### src/rtl/forwarding_unit.sv
// -----------------------------------------------------------------------------
// forwarding_unit
//
// Purpose:
//   Control side of the EX-stage operand forwarding muxes. A shadow copy of the
//   register tags held in the EX, MEM and WB pipeline latches is kept here and
//   used to drive the operand-select lines of the EX muxes:
//     2'b00 = ID read data, 2'b01 = MEM-stage data, 2'b10 = WB-stage data.
//   Load-use hazards raise a single stall cycle. During that cycle a bubble
//   enters the shadow EX slot, mirroring the bubble loaded into ID/EX.
//
// Ports:
//   i_clock        system clock, rising edge
//   i_reset        synchronous, active-high reset (priority over all inputs)
//   i_valid_id     ID holds a valid instruction advancing to EX
//   i_rs_id        source register A of the ID instruction
//   i_rt_id        source register B of the ID instruction
//   i_rd_id        destination register of the ID instruction
//   i_regwrite_id  ID instruction writes the register file
//   i_memread_id   ID instruction is a load
//   i_flush        kill the instruction entering EX (taken branch/jump)
//   o_fwd_a        select for the EX operand A mux
//   o_fwd_b        select for the EX operand B mux
//   o_stall        hold PC and IF/ID; ID/EX loads a bubble
//   o_stall_count  saturating count of stall cycles
// -----------------------------------------------------------------------------
module forwarding_unit #(
    parameter int NB_REG = 5,
    parameter int NB_SEL = 2,
    parameter int NB_CNT = 16
) (
    input  logic              i_clock,
    input  logic              i_reset,
    input  logic              i_valid_id,
    input  logic [NB_REG-1:0] i_rs_id,
    input  logic [NB_REG-1:0] i_rt_id,
    input  logic [NB_REG-1:0] i_rd_id,
    input  logic              i_regwrite_id,
    input  logic              i_memread_id,
    input  logic              i_flush,
    output logic [NB_SEL-1:0] o_fwd_a,
    output logic [NB_SEL-1:0] o_fwd_b,
    output logic              o_stall,
    output logic [NB_CNT-1:0] o_stall_count
);

    localparam logic [NB_SEL-1:0] SEL_ID  = NB_SEL'(2'b00);
    localparam logic [NB_SEL-1:0] SEL_MEM = NB_SEL'(2'b01);
    localparam logic [NB_SEL-1:0] SEL_WB  = NB_SEL'(2'b10);
    localparam logic [NB_REG-1:0] REG_ZERO = {NB_REG{1'b0}};
    localparam logic [NB_CNT-1:0] CNT_MAX  = {NB_CNT{1'b1}};

    typedef enum logic [0:0] {
        ST_RUN     = 1'b0,
        ST_STALLED = 1'b1
    } stall_state_t;

    // Shadow EX slot
    logic              ex_valid_r;
    logic [NB_REG-1:0] ex_rs_r;
    logic [NB_REG-1:0] ex_rt_r;
    logic [NB_REG-1:0] ex_rd_r;
    logic              ex_regwrite_r;
    logic              ex_memread_r;

    // Shadow MEM slot
    logic              mem_valid_r;
    logic [NB_REG-1:0] mem_rd_r;
    logic              mem_regwrite_r;

    // Shadow WB slot
    logic              wb_valid_r;
    logic [NB_REG-1:0] wb_rd_r;
    logic              wb_regwrite_r;

    stall_state_t      state_r;
    stall_state_t      state_next_s;
    logic [NB_CNT-1:0] stall_count_r;

    logic              hazard_s;
    logic              stall_s;
    logic              ex_load_s;
    logic [NB_SEL-1:0] fwd_a_s;
    logic [NB_SEL-1:0] fwd_b_s;

    // A later stage can supply register r only if it really writes a non-zero r.
    function automatic logic stage_hit(
        input logic              valid,
        input logic              regwrite,
        input logic [NB_REG-1:0] rd,
        input logic [NB_REG-1:0] r
    );
        return valid & regwrite & (rd != REG_ZERO) & (rd == r);
    endfunction

    // MEM holds the younger result, so it wins over WB for the same register.
    function automatic logic [NB_SEL-1:0] pick_source(
        input logic              ex_valid,
        input logic              mem_hit,
        input logic              wb_hit
    );
        logic [NB_SEL-1:0] sel;
        sel = SEL_ID;
        if (!ex_valid) begin
            sel = SEL_ID;
        end else if (mem_hit) begin
            sel = SEL_MEM;
        end else if (wb_hit) begin
            sel = SEL_WB;
        end else begin
            sel = SEL_ID;
        end
        return sel;
    endfunction

    // Load in EX whose destination is a source of the instruction now in ID.
    always_comb begin
        hazard_s = i_valid_id & ex_valid_r & ex_memread_r & ex_regwrite_r &
                   (ex_rd_r != REG_ZERO) &
                   ((ex_rd_r == i_rs_id) | (ex_rd_r == i_rt_id));
    end

    // Stall only from RUN, so one load-use pair yields exactly one stall cycle.
    always_comb begin
        stall_s      = 1'b0;
        state_next_s = ST_RUN;
        case (state_r)
            ST_RUN: begin
                stall_s      = hazard_s;
                state_next_s = hazard_s ? ST_STALLED : ST_RUN;
            end
            ST_STALLED: begin
                stall_s      = 1'b0;
                state_next_s = ST_RUN;
            end
            default: begin
                stall_s      = 1'b0;
                state_next_s = ST_RUN;
            end
        endcase
    end

    // Decide whether the ID instruction enters the shadow EX slot or a bubble does.
    always_comb begin
        ex_load_s = i_valid_id & ~i_flush & ~stall_s;
    end

    // Operand selects, derived only from registered shadow state.
    always_comb begin
        fwd_a_s = pick_source(ex_valid_r,
                              stage_hit(mem_valid_r, mem_regwrite_r, mem_rd_r, ex_rs_r),
                              stage_hit(wb_valid_r, wb_regwrite_r, wb_rd_r, ex_rs_r));
        fwd_b_s = pick_source(ex_valid_r,
                              stage_hit(mem_valid_r, mem_regwrite_r, mem_rd_r, ex_rt_r),
                              stage_hit(wb_valid_r, wb_regwrite_r, wb_rd_r, ex_rt_r));
    end

    // Shadow pipeline advance: WB <= MEM, MEM <= EX, EX <= ID or bubble.
    always_ff @(posedge i_clock) begin
        if (i_reset) begin
            ex_valid_r     <= 1'b0;
            ex_rs_r        <= REG_ZERO;
            ex_rt_r        <= REG_ZERO;
            ex_rd_r        <= REG_ZERO;
            ex_regwrite_r  <= 1'b0;
            ex_memread_r   <= 1'b0;
            mem_valid_r    <= 1'b0;
            mem_rd_r       <= REG_ZERO;
            mem_regwrite_r <= 1'b0;
            wb_valid_r     <= 1'b0;
            wb_rd_r        <= REG_ZERO;
            wb_regwrite_r  <= 1'b0;
        end else begin
            wb_valid_r     <= mem_valid_r;
            wb_rd_r        <= mem_rd_r;
            wb_regwrite_r  <= mem_regwrite_r;
            mem_valid_r    <= ex_valid_r;
            mem_rd_r       <= ex_rd_r;
            mem_regwrite_r <= ex_regwrite_r;
            if (ex_load_s) begin
                ex_valid_r    <= 1'b1;
                ex_rs_r       <= i_rs_id;
                ex_rt_r       <= i_rt_id;
                ex_rd_r       <= i_rd_id;
                ex_regwrite_r <= i_regwrite_id;
                ex_memread_r  <= i_memread_id;
            end else begin
                ex_valid_r    <= 1'b0;
                ex_rs_r       <= REG_ZERO;
                ex_rt_r       <= REG_ZERO;
                ex_rd_r       <= REG_ZERO;
                ex_regwrite_r <= 1'b0;
                ex_memread_r  <= 1'b0;
            end
        end
    end

    // Stall FSM state register.
    always_ff @(posedge i_clock) begin
        if (i_reset) begin
            state_r <= ST_RUN;
        end else begin
            state_r <= state_next_s;
        end
    end

    // Saturating stall-cycle counter; sticks at all-ones instead of wrapping.
    always_ff @(posedge i_clock) begin
        if (i_reset) begin
            stall_count_r <= {NB_CNT{1'b0}};
        end else if (stall_s && (stall_count_r != CNT_MAX)) begin
            stall_count_r <= stall_count_r + NB_CNT'(1);
        end else begin
            stall_count_r <= stall_count_r;
        end
    end

    assign o_fwd_a       = fwd_a_s;
    assign o_fwd_b       = fwd_b_s;
    assign o_stall       = stall_s;
    assign o_stall_count = stall_count_r;

endmodule

### config.mk
export PLATFORM = ihp-sg13g2
export DESIGN_NAME = forwarding_unit
export DESIGN_NICKNAME = d
export VERILOG_FILES = /design/src/rtl/forwarding_unit.sv
export SDC_FILE = /design/constraint.sdc
export NUM_CORES = 1
export LEC_CHECK = 0
export BUFFER_PORTS_ARGS = -buffer_cell sg13g2_buf_2
export CAP_MARGIN = 25
export CORE_MARGIN = 20
export CORE_UTILIZATION = 56
export CTS_CLUSTER_DIAMETER = 150
export DETAILED_ROUTE_END_ITERATION = 8
export PLACE_DENSITY = 0.92
export SLEW_MARGIN = 15
export SYNTH_ARGS = -nofsm -noshare
export SYNTH_HDL_FRONTEND = slang
export SYNTH_SLANG_ARGS = --single-unit
export TNS_END_PERCENT = 20
### constraint.sdc
create_clock -name i_clock -period 1.3 [get_ports i_clock]
set_clock_uncertainty 0.1 [all_clocks]
set_input_delay 0.195 -clock i_clock [delete_from_list [all_inputs] [get_ports i_clock]]
set_output_delay 0.195 -clock i_clock [all_outputs]
set_load 0.005 [all_outputs]
# ---- Word level (Yosys, flattened, before mapping)
# Index checks and enable logic that the tools add are counted.
dict set report totals {
  ff_bits 49
}
dict set report classes {
  n_eq_ne 7
  bitwise_logic 20
  reduce_logical 5
  add_sub_neg 1
  muxes 10
}
# cell n
set op_table {}
lappend op_table {{$eq A5 B5 Y1} 6}
lappend op_table {{$add A16 B1 Y16 const B} 1}
lappend op_table {{$ne A16 B16 Y1 const B} 1}
lappend op_table {{$and A1 B1 Y1} 15}
lappend op_table {{$reduce_bool A5 Y1} 3}
lappend op_table {{$mux W2} 6}
lappend op_table {{$not A1 Y1} 4}
lappend op_table {{$pmux W1 S2} 2}
lappend op_table {{$mux W1} 2}
lappend op_table {{$reduce_or A2 Y1} 1}
lappend op_table {{$logic_and A1 B1 Y1} 1}
lappend op_table {{$or A1 B1 Y1} 1}

# ---- Longest topological paths before layout
# Gate-level depths: netlist of the first run.
dict set report depth {
  depth_word 10
  depth_mapped 7
}

# ---- Worst setup path before layout of the first run
# No wires, ideal clock.
dict set report synth_path {
  kind {reg2reg}
  start {reg stall_count_r[1] (netlist: o_stall_count[1])}
  end {reg stall_count_r[10] (netlist: o_stall_count[10])}
  stages_incl_launch_ff 6
  setup_time_ns 0.122
  required_ns 1.078
  path_slack_ns 0.052
  path_buffers 0
  t_arrival_ns 1.026
  cell_sequence {dfrbpq_1 -> and4_1 -> and3_1 -> nand4_1 -> nor3_1 -> mux2_1}
}
dict set report synth_between {
  elab_chain_cells 2
  word_cells_on_any_way 3
  cone_classes {add/sub: 1; eq/ne: 1; reduce/logical: 1}
}
# item line_no
set synth_rtl {}
lappend synth_rtl {{start, declared} 78} ;# logic [NB_CNT-1:0] stall_count_r;
lappend synth_rtl {{start signal, assigned} 210} ;# stall_count_r <= {NB_CNT{1'b0}};
lappend synth_rtl {{start signal, assigned} 212} ;# stall_count_r <= stall_count_r + NB_CNT'(1);
lappend synth_rtl {{start signal, assigned} 214} ;# stall_count_r <= stall_count_r;
lappend synth_rtl {{branches (longest 2 deep; another with $add A16 B1 Y16)} -}
# Several ways; the timed one is not identified.
# A chain may end at the register's enable or synchronous reset.

# ---- Final worst setup path of the first run
dict set report layout_path {
  start {reg mem_rd_r[0]}
  end {out o_fwd_a[0]}
}
dict set report layout_between {
  elab_chain_cells 5
  word_cells_on_any_way 6
  cone_classes {eq/ne: 1; mux: 2; bitwise: 2; reduce/logical: 1}
}
# item line_no
set layout_rtl {}
lappend layout_rtl {{start, declared} 68} ;# logic [NB_REG-1:0] mem_rd_r;
lappend layout_rtl {{start signal, assigned} 178} ;# mem_rd_r <= ex_rd_r;
lappend layout_rtl {{$reduce_bool A5 Y1} 93} ;# return valid & regwrite & (rd != REG_ZERO) & (rd == r);
lappend layout_rtl {{$and A1 B1 Y1} 93}
lappend layout_rtl {{$and A1 B1 Y1 (*)} 93}
lappend layout_rtl {{$mux W2 (*)} 106} ;# end else if (mem_hit) begin
lappend layout_rtl {{$mux W2 (*)} 104} ;# if (!ex_valid) begin
lappend layout_rtl {{end, declared} 41} ;# output logic [NB_SEL-1:0] o_fwd_a,
# Every way passes the cells marked *; elsewhere a longest branch is shown, timed or not.

==> run summary, run 1 <==
CTS H-tree lvls = 3
Hold WS = 0.0215 ns
Synth warnings = 1
DP Area = 5540 um^2
WS Path Type = flop to primary output
pre-CTS setup slack = -0.195 ns
max-slew violation count = 0
Routability Congestion = 0.506
flops & latches, synth = 49
Mean Syn Cell Area = 17.5 um^2
worst skew pair latency = 0.23 ns
Rel. slew slack = 91.9%
Final min period = 1.40 ns
worst reg2reg path startpoint = ex_rd_r[4]
worst hold stages = 3
share of cells above drive strength 1 = 31.8%
DR pass1 iterations = 4
routed wl Metal4 = 1130 um
vias in the first global route = 2,357
max-fanout violation count = 0
die area = 16,800 um^2
r2r endpoint = o_stall_count[15]
largest cells by area after synthesis = dfrbpq_1 (53%), xor2_1 (7.1%), nor2_1 (6.0%), mux2_1 (5.7%), nor2b_1 (5.3%)
CP required = 1.00 ns
Final Cell Area = 6280 um^2
Worst Hold Class = primary input to flop
RSZ-0062 raised after global routing = true
wire length on Metal3 = 3790 um
Num CTS Buffers = 9
# rows = 22
reg-to-reg setup timing slack = -0.07 ns
All-Layer GR Usage = 9.19%
Placeable Area = 7420 um^2
area delta synth->final = 39.8%
endpoints failing setup = 33
Fin. Hold Viols = 0
final non-filler cell total = 418
WP data arrival = 1.11 ns
Critical path origin = mem_rd_r[0]
initial antenna violation count = 0
First DRT Iteration DRCs = 219
largest net degree at the start of global routing = 9
P_leak = 125 nW
starting density of the core = 60.5%
CP Launch Type = flop
count of cell types in the netlist = 27
Detail Placement HPWL = 7120 um
post-synth top area share = 53.4%
Antenna Cells = 0
worst hold endpoint = ex_rd_r[1]
die width = 130 um
most frequent cells in the layout = buf_2 (53), tiehi (49), buf_1 (38)
Mapped Cells = 257
Crit Path Max Fanout = 4
DRC Markers = 0
Antenna Nets Post-Route = 0
CTS clk-pin slew, worst paths = 0.05 ns
wl on Metal2 = 6370 um
CTS Root Cell = buf_4
max_cap viols = 0
CTS Sinks = 49
Vias/cell = 5.77
WL/cell = 27.1 um
total power = 2.88 mW
commonest non-fill, non-tap cell in the layout = buf_2
R2R depth = 9
Synth area leader = dfrbpq_1
routed vias = 2,413
failing checks = negative setup slack
Total Nets Final = 434
sequential area share after synthesis = 53.4%
beginning of the worst hold path = i_rd_id[1]
status = complete, but fails checks
CTS tree = done
Overflow after GRT = 0
Final WS setup = -0.101 ns
Tapcell Cnt = 0
pwr dens = 459 nW/um^2
Clock Tree Buf Depth = 2
Cell Area, Synth = 4490 um^2
routed wire length = 11,300 um
dpl cells = 381
worst vdd ir = 2.98 mV
Ports = 42
first-pass GRT wire length = 16,500 um
IO Port Bufs = 41
Max Fclk = 714 MHz
final setup TNS = -1.39 ns
# fillers = 216
final core occ = 84.6%
Tcrit/Tclk final = 108%
Tightest Pin Transition = 0.204 ns
Worst setup EP type = primary output
die height = 130 um
==> cell usage after synthesis (all sizes together) <==
cell     n
mux2    14
and2     2
tiehi    1
or3      1
inv     24
o21ai    2
nand4    6
nand3   10
a21oi    3
nor3    11
nor2    38
nand2b   3
a22oi    1
xnor2    8
buf     10
nor2b   26
and3     1
or4      2
and4     3
nor4    15
nand2    5
dfrbpq  49
xor2    22
==> worst max-delay path: stages, from the launching register on <==
cell      delay (ns)
dfrbpq_2        0.23
nor4_2          0.05
nand2b_1        0.05
nand3_1         0.13
nor4_2          0.21
and2_1          0.13
buf_2           0.07
==> sequential cells by signal, indices dropped and copies added (netlist names) <==
register and flops:
ex_memread_r 1, ex_rd_r 5, mem_rd_r 5, wb_regwrite_r 1
wb_valid_r 1, mem_valid_r 1, ex_rs_r 5, ex_regwrite_r 1
ex_valid_r 1, ex_rt_r 5, mem_regwrite_r 1, state_r 1
wb_rd_r 5, o_stall_count 16
==> power breakdown <==
part,total (mW),switching [mW],internal (mW)
combinational,0.190,0.106,0.0838
sequential,2.07,0.0129,2.06
clock,0.620,0.348,0.272
==> worst max path at each step <==
stage                                    to  slack [ns]  depth (start not counted)
after floorplan           o_stall_count[10]        0.05                          5
after global placement     o_stall_count[3]       -0.10                          7
after detailed placement  o_stall_count[14]       -0.20                          7
after CTS                        o_fwd_b[1]       -0.06                          6
after global routing             o_fwd_b[0]       -0.19                          6
final                            o_fwd_a[0]       -0.10                          6
==> layout make-up <==
class | count | area, um^2 | area share [%]
Multi-Input combinational cell | 173 | 2140 | 34.0
Clock buffer | 9 | 131 | 2.08
Sequential cell | 49 | 2430 | 38.7
Inverter | 24 | 131 | 2.08
Tie cell | 49 | 356 | 5.66
Timing Repair Buffer | 107 | 1060 | 16.9
Clock inverter | 7 | 38.1 | 0.607
==> per-layer routing <==
| layer | vias to the layer above | share of wire, % | GRT usage (%) |
|---|---|---|---|
| Metal3 | 142 | 33 | 10.8 |
| Metal2 | 1110 | 56 | 26.4 |
| Metal4 | 4 | 10 | 1.82 |
| Metal1 | 1157 | - | - |
| Metal5 | - | 0.30 | 0 |
==> cell families (layout without fill, tap and decap cells) <==
group / after synthesis / count (layout) / synth area share (%)
mux: 14 / 14 / 5.65
xor+xnor: 30 / 30 / 9.69
other cells: 1 / 49 / 0.162
buf+inv: 34 / 147 / 4.93
compound gates: 6 / 6 / 1.25
flops: 49 / 49 / 53.4
simple gates: 123 / 123 / 24.9
==> timing repair <==
item	in CTS	in global routing
pin swaps	17	21
gates resized for setup	36	35
hold buffers	2	2
endpoints found under the setup margin	37	39
setup buffers	12	5
gates cloned	0	0
endpoints found under the hold margin	2	2
(Power assumes the default switching activity.)
==> run 2, diff against run 1 <==
- CORE_ASPECT_RATIO: not set -> 0.8
==> run 2 against run 1 <==
Compared with the run above:
- largest cell class unchanged
- hold slack better by 0.030 ns
- clock-buffer cell count unchanged
- combinational power is essentially flat
- sequential share of layout area increased by 0.63 points
- non-clock buffer count increased by 5
- sequential power barely moved
- die area rose by 0.27%
- the flow still finishes with violations (negative setup slack)
- cell area is 1.3% lower
- fmax down 6.1%
==> run summary, run 2 (synthesis gave the netlist of run 1 again) <==
routed wire length = 11,600 um (+2.6%)
worst reg2reg path startpoint = ex_rd_r[1]
Metal4 GRT Util = 1.91% (+0.095 points)
die width = 140 um (+8.2%)
starting density of the core = 59.5% (-0.99 points)
worst vdd ir = 3.24 mV (+8.6%)
die area = 16,800 um^2 (+0.27%)
CTS Sinks = 49 (unchanged)
Metal3 GRT Util = 10.4% (-0.47 points)
Antenna Cells = 0 (unchanged)
WS Path Type = flop to flop
Final min period = 1.49 ns (+0.0914 ns)
most frequent cells in the layout = buf_1 (53), tiehi (49), buf_2 (45)
Vias/cell = 5.95 (+3.1%)
routed vias = 2,517 (+4.3%)
r2r endpoint = ex_rt_r[4]
max reg flops = 16 (unchanged)
First DRT Iteration DRCs = 182 (-17%)
CTS tree = done
pwr dens = 469 nW/um^2 (+2.1%)
Max Fclk = 670 MHz (-6.1%)
Total Nets Final = 439 (+1.2%)
GR Util Metal2 = 24.7% (-1.7 points)
reg-to-reg setup timing slack = -0.19 ns (-0.12 ns)
CP required = 1.30 ns (+0.30 ns)
Ports = 42 (unchanged)
Tcrit/Tclk final = 115% (+7.0 points)
Crit Path Max Fanout = 8 (+4)
max-slew violation count = 0 (unchanged)
final setup TNS = -4.39 ns (-3.00 ns)
vias in the first global route = 2,345 (-0.51%)
P_leak = 131 nW (+4.5%)
CTS H-tree lvls = 3 (unchanged)
CTS clk-pin slew, worst paths = 0.06 ns (about the same)
endpoints failing setup = 38 (+15%)
worst hold stages = 3 (unchanged)
beginning of the worst hold path = i_rs_id[0]
CTS Root Cell = buf_4
initial antenna violation count = 0 (unchanged)
Num CTS Buffers = 9 (unchanged)
WP data arrival = 1.49 ns (+0.38 ns)
Overflow after GRT = 0 (unchanged)
IO Port Bufs = 41 (unchanged)
Fin. Hold Viols = 0 (unchanged)
Antenna Nets Post-Route = 0 (unchanged)
Tightest Pin Transition = 0.243 ns (+0.0388 ns)
failing checks = negative setup slack
first-pass GRT wire length = 16,000 um (-3.2%)
All-Layer GR Usage = 8.65% (-0.53 points)
R2R depth = 9 (unchanged)
Worst setup EP type = flop
Rel. slew slack = 90.3% (-1.5 points)
status = complete, but fails checks
Tapcell Cnt = 0 (unchanged)
most crowded layer after global routing = Metal2
Clock Tree Buf Depth = 2 (unchanged)
Routability Congestion = 0.487 (-3.8%)
RSZ-0062 raised after global routing = true
largest net degree at the start of global routing = 9 (unchanged)
Final WS setup = -0.193 ns (-0.0914 ns)
DR pass1 iterations = 4 (unchanged)
area delta synth->final = 38.0%
WL/cell = 27.5 um (+1.4%)
max_cap viols = 0 (unchanged)
Worst Hold Class = primary input to flop
Placeable Area = 7550 um^2 (+1.7%)
die height = 120 um (-7.3%)
DRC Markers = 0 (unchanged)
worst skew pair latency = 0.24 ns (about the same)
commonest non-fill, non-tap cell in the layout = buf_1
# rows = 20 (-9.1%)
worst hold endpoint = ex_rs_r[0]
CP Launch Type = flop
max-fanout violation count = 0 (unchanged)
total power = 2.91 mW (+0.81%)
share of cells above drive strength 1 = 25.5% (-6.3 points)
Detail Placement HPWL = 6700 um (-5.9%)
run 2: changes by cell type in the layout (fill, tap and decap cells not counted), moves of 4 or more:
cell	before	now
nor3_2	8	3
nor2_2	18	9
nor3_1	3	8
buf_2	53	45
dfrbpq_1	33	29
buf_1	38	53
nor2_1	20	29
dfrbpq_2	16	20
run 2: per-layer routing:
layer	up-vias	wire length (um)
Metal5	-	8
Metal4	2	1590
Metal3	174	4090
Metal2	1168	5930
Metal1	1173	-
run 2: cell type report:
type                    count  area (um^2)
multi-input cells         173         2060
fillers                   262         1350
clock inverters             7         38.1
repair buffers            112         1050
clock buffers               9          131
flip-flops and latches     49         2440
inverters                  24          131
tie cells                  49          356
run 2: worst max path at each step:
stage                     start                end  cells past startpoint
2_1_floorplan  o_stall_count[1]  o_stall_count[10]                      5
3_3_place_gp         i_rs_id[0]   o_stall_count[5]                      7
3_5_place_dp         i_rt_id[2]   o_stall_count[2]                      7
4_1_cts              ex_rd_r[2]            o_stall                      7
5_1_grt             mem_rd_r[0]         o_fwd_a[0]                      6
6_report             ex_rd_r[1]         ex_rt_r[4]                      9
run 2: stage by stage:
stage / hold WS [ns] / util, % / cells / worst slack [ns] / area (um^2)
after floorplan: 0.157 / - / 305 / 0.0523 / 4840
after global placement: 0.166 / 73.4 / 384 / -0.0724 / 5540
after detailed placement: 0.177 / 73.4 / 384 / -0.156 / 5540
after CTS: 0.00415 / 81.1 / 421 / -0.103 / 6120
after global routing: 0.0405 / 82.1 / 423 / -0.254 / 6200
final: 0.0516 / 82.1 / 423 / -0.193 / 6200
run 2: critical path: stages (launching register included):
cell	delay, ns
dfrbpq_2	0.21
xor2_1	0.13
nor2_1	0.07
a22oi_1	0.16
buf_4	0.15
buf_2	0.10
o21ai_1	0.09
buf_2	0.13
buf_8	0.10
nor2_1	0.10
run 2: timing repair:
item	4_1_cts	5_1_grt
setup buffers	16	0
resized for setup	41	10
cloned	0	0
pin swaps	20	12
endpoints found under the hold margin	5	2
hold buffers	5	2
setup endpoints to repair	35	39
run 2: power breakdown:
group | internal (mW) | switching (mW) | total (mW)
registers | 2.06 | 0.0124 | 2.07
logic | 0.0833 | 0.107 | 0.190
clock network | 0.272 | 0.372 | 0.644
==> run 3, diff against run 2 <==
- CORE_UTILIZATION: 56 -> 59
- PLACE_DENSITY: 0.92 -> 0.95
- clock period: 1.3 -> 1.9 ns (I/O delays scaled with it)
==> run 3 against run 2 <==
Compared with the run above:
- the flow now finishes without violations
- sequential power decreased by 31%
- sequential share of layout area increased by 5.2 points
- non-clock buffer count decreased by 57
- global-route usage decreased by 1.8 points
- die area decreased by 3.5%
- routed wire length decreased by 35%
- clock-buffer cell count unchanged
- power decreased by 34%
- critical endpoint is now o_fwd_b[1]
- largest cell class unchanged
==> run summary, run 3 (synthesis gave the netlist of run 1 again) <==
DRC Markers = 0 (unchanged)
Antenna Cells = 0 (unchanged)
vias in the first global route = 1,983 (-15%)
wl on Metal2 = 4200 um (-29%)
sequential power share = 74.3% (+3.0 points)
Total Nets Final = 382 (-13%)
CTS H-tree lvls = 3 (unchanged)
Num CTS Buffers = 9 (unchanged)
most frequent cells in the layout = dfrbpq_1 (49), tiehi (49), buf_2 (42)
die area = 16,200 um^2 (-3.5%)
DR pass1 iterations = 5 (+1)
area delta synth->final = 20.1%
Vias/cell = 5.20 (-13%)
CTS clk-pin slew, worst paths = 0.05 ns (about the same)
max reg flops = 16 (unchanged)
share of cells above drive strength 1 = 14.5% (-11 points)
CP required = 1.51 ns (+0.21 ns)
Final min period = 1.57 ns
max_cap viols = 0 (unchanged)
Rel. slew slack = 85.3% (-5.0 points)
max-fanout violation count = 0 (unchanged)
# rows = 19 (-5.0%)
max-slew violation count = 0 (unchanged)
Overflow after GRT = 0 (unchanged)
die width = 138 um (-1.8%)
WP data arrival = 1.19 ns (-0.30 ns)
die height = 118 um (-1.7%)
Tightest Pin Transition = 0.368 ns (+0.125 ns)
pwr dens = 353 nW/um^2 (-25%)
Worst setup EP type = primary output
CTS Root Cell = buf_4
WL/cell = 20.5 um (-25%)
worst vdd ir = 4.83 mV (+49%)
Tapcell Cnt = 0 (unchanged)
starting density of the core = 64.5% (+5.0 points)
Tcrit/Tclk final = 82.9%
setup bufs post-CTS = 0 (-16)
Switching Fraction = 14.6% (-2.3 points)
Critical path origin = wb_rd_r[1]
Routability Congestion = 0.523 (+7.5%)
All-Layer GR Usage = 6.87% (-1.8 points)
Clock Tree Buf Depth = 2 (unchanged)
Fin. Hold Viols = 0 (unchanged)
Detail Placement HPWL = 6040 um (-9.8%)
wire length on Metal3 = 3110 um (-24%)
Int Pwr = 1.63 mW (-33%)
IO Port Bufs = 41 (unchanged)
routed vias = 1,905 (-24%)
# fillers = 292 (+11%)
CTS Sinks = 49 (unchanged)
CTS tree = done
RSZ-0062 raised after global routing = false
Worst Hold Class = primary input to flop
first-pass GRT wire length = 12,500 um (-22%)
initial antenna violation count = 0 (unchanged)
combinational cell fraction of total power = 4.4% (-2.2 points)
First DRT Iteration DRCs = 66 (-64%)
CTS hold repair buffers = 0 (-5)
routed wl Metal4 = 197 um (-88%)
largest net degree at the start of global routing = 9 (unchanged)
Sw Pwr = 0.278 mW (-43%)
CP Launch Type = flop
worst skew pair latency = 0.23 ns (about the same)
PostCTS Resize Cnt = 0 (-100%)
worst reg2reg path startpoint = ex_rd_r[0]
status = finished clean
Hold WS = 0.0949 ns (+0.0434 ns)
Clk pwr share = 21.3% (-0.9 points)
Antenna Nets Post-Route = 0 (unchanged)
routed wire length = 7520 um (-35%)
endpoints failing setup = 0 (-100%)
P_leak = 126 nW (-3.5%)
Max Fclk = 635 MHz
Crit Path Max Fanout = 3 (-5)
WS Path Type = flop to primary output
final setup TNS = 0 ns (+4.39 ns)
beginning of the worst hold path = i_rd_id[2]
Ports = 42 (unchanged)
Placeable Area = 6960 um^2 (-7.7%)
run 3: changes by cell type in the layout (fill, tap and decap cells not counted), sizes merged:
cell,change
buf,-50
dlygate4sd3,-7
run 3: path summary, 6_finish.rpt:
path / depth (start not counted) / endpoint / slack [ns]
setup / recovery: 6 / o_fwd_b[1] / 0.33
hold / removal: 3 / ex_rd_r[2] / 0.09
setup reg to reg: 7 / o_stall_count[3] / 0.33
hold reg to reg: 1 / mem_regwrite_r / 0.17
run 3: routing by layer:
layer,vias up,GRT usage [%],share of wire (%)
Metal5,-,0,0.093
Metal1,1053,-,-
Metal4,3,0.174,2.6
Metal2,812,17.7,56
Metal3,37,10.6,41
run 3: area by class of cell:
type                       count  area [um^2]  area share [%]
clock buffer                   9          131            2.42
clock inverter                 7         38.1           0.706
inverter                      24          131            2.42
multi-input combinational    173         1860            34.5
sequential                    49         2400            44.5
tie                           49          356            6.59
timing repair buffer          55          475            8.81
run 3: worst max-delay path, stage by stage (launching register included):
cell and delay, ns:
dfrbpq_1 0.22, nor4_1 0.07, nand2b_1 0.05, nand4_1 0.15, or4_1 0.24, nor4_1 0.12
buf_2 0.12
run 3: power by group through the flow:
stage / Clock, mW / Combinational, mW / Sequential (mW)
final: 0.406 / 0.0838 / 1.42
after global placement: 0 / 0.0765 / 1.43
after global routing: 0.451 / 0.0959 / 1.42
after floorplan: 0 / 0.0550 / 1.43
after CTS: 0.421 / 0.0812 / 1.42
after detailed placement: 0 / 0.0808 / 1.44
run 3: stage by stage:
| step | cell area [um^2] | total power [mW] | util, % | cells | setup slack, ns |
|---|---|---|---|---|---|
| floorplan | 4840 | 1.49 | - | 305 | 0.609 |
| global placement | 5230 | 1.51 | 75.0 | 350 | 0.302 |
| detailed placement | 5230 | 1.52 | 75.0 | 350 | 0.226 |
| CTS | 5390 | 1.92 | 77.5 | 366 | 0.311 |
| global route | 5390 | 1.96 | 77.5 | 366 | 0.188 |
| finish | 5390 | 1.91 | 77.5 | 366 | 0.325 |
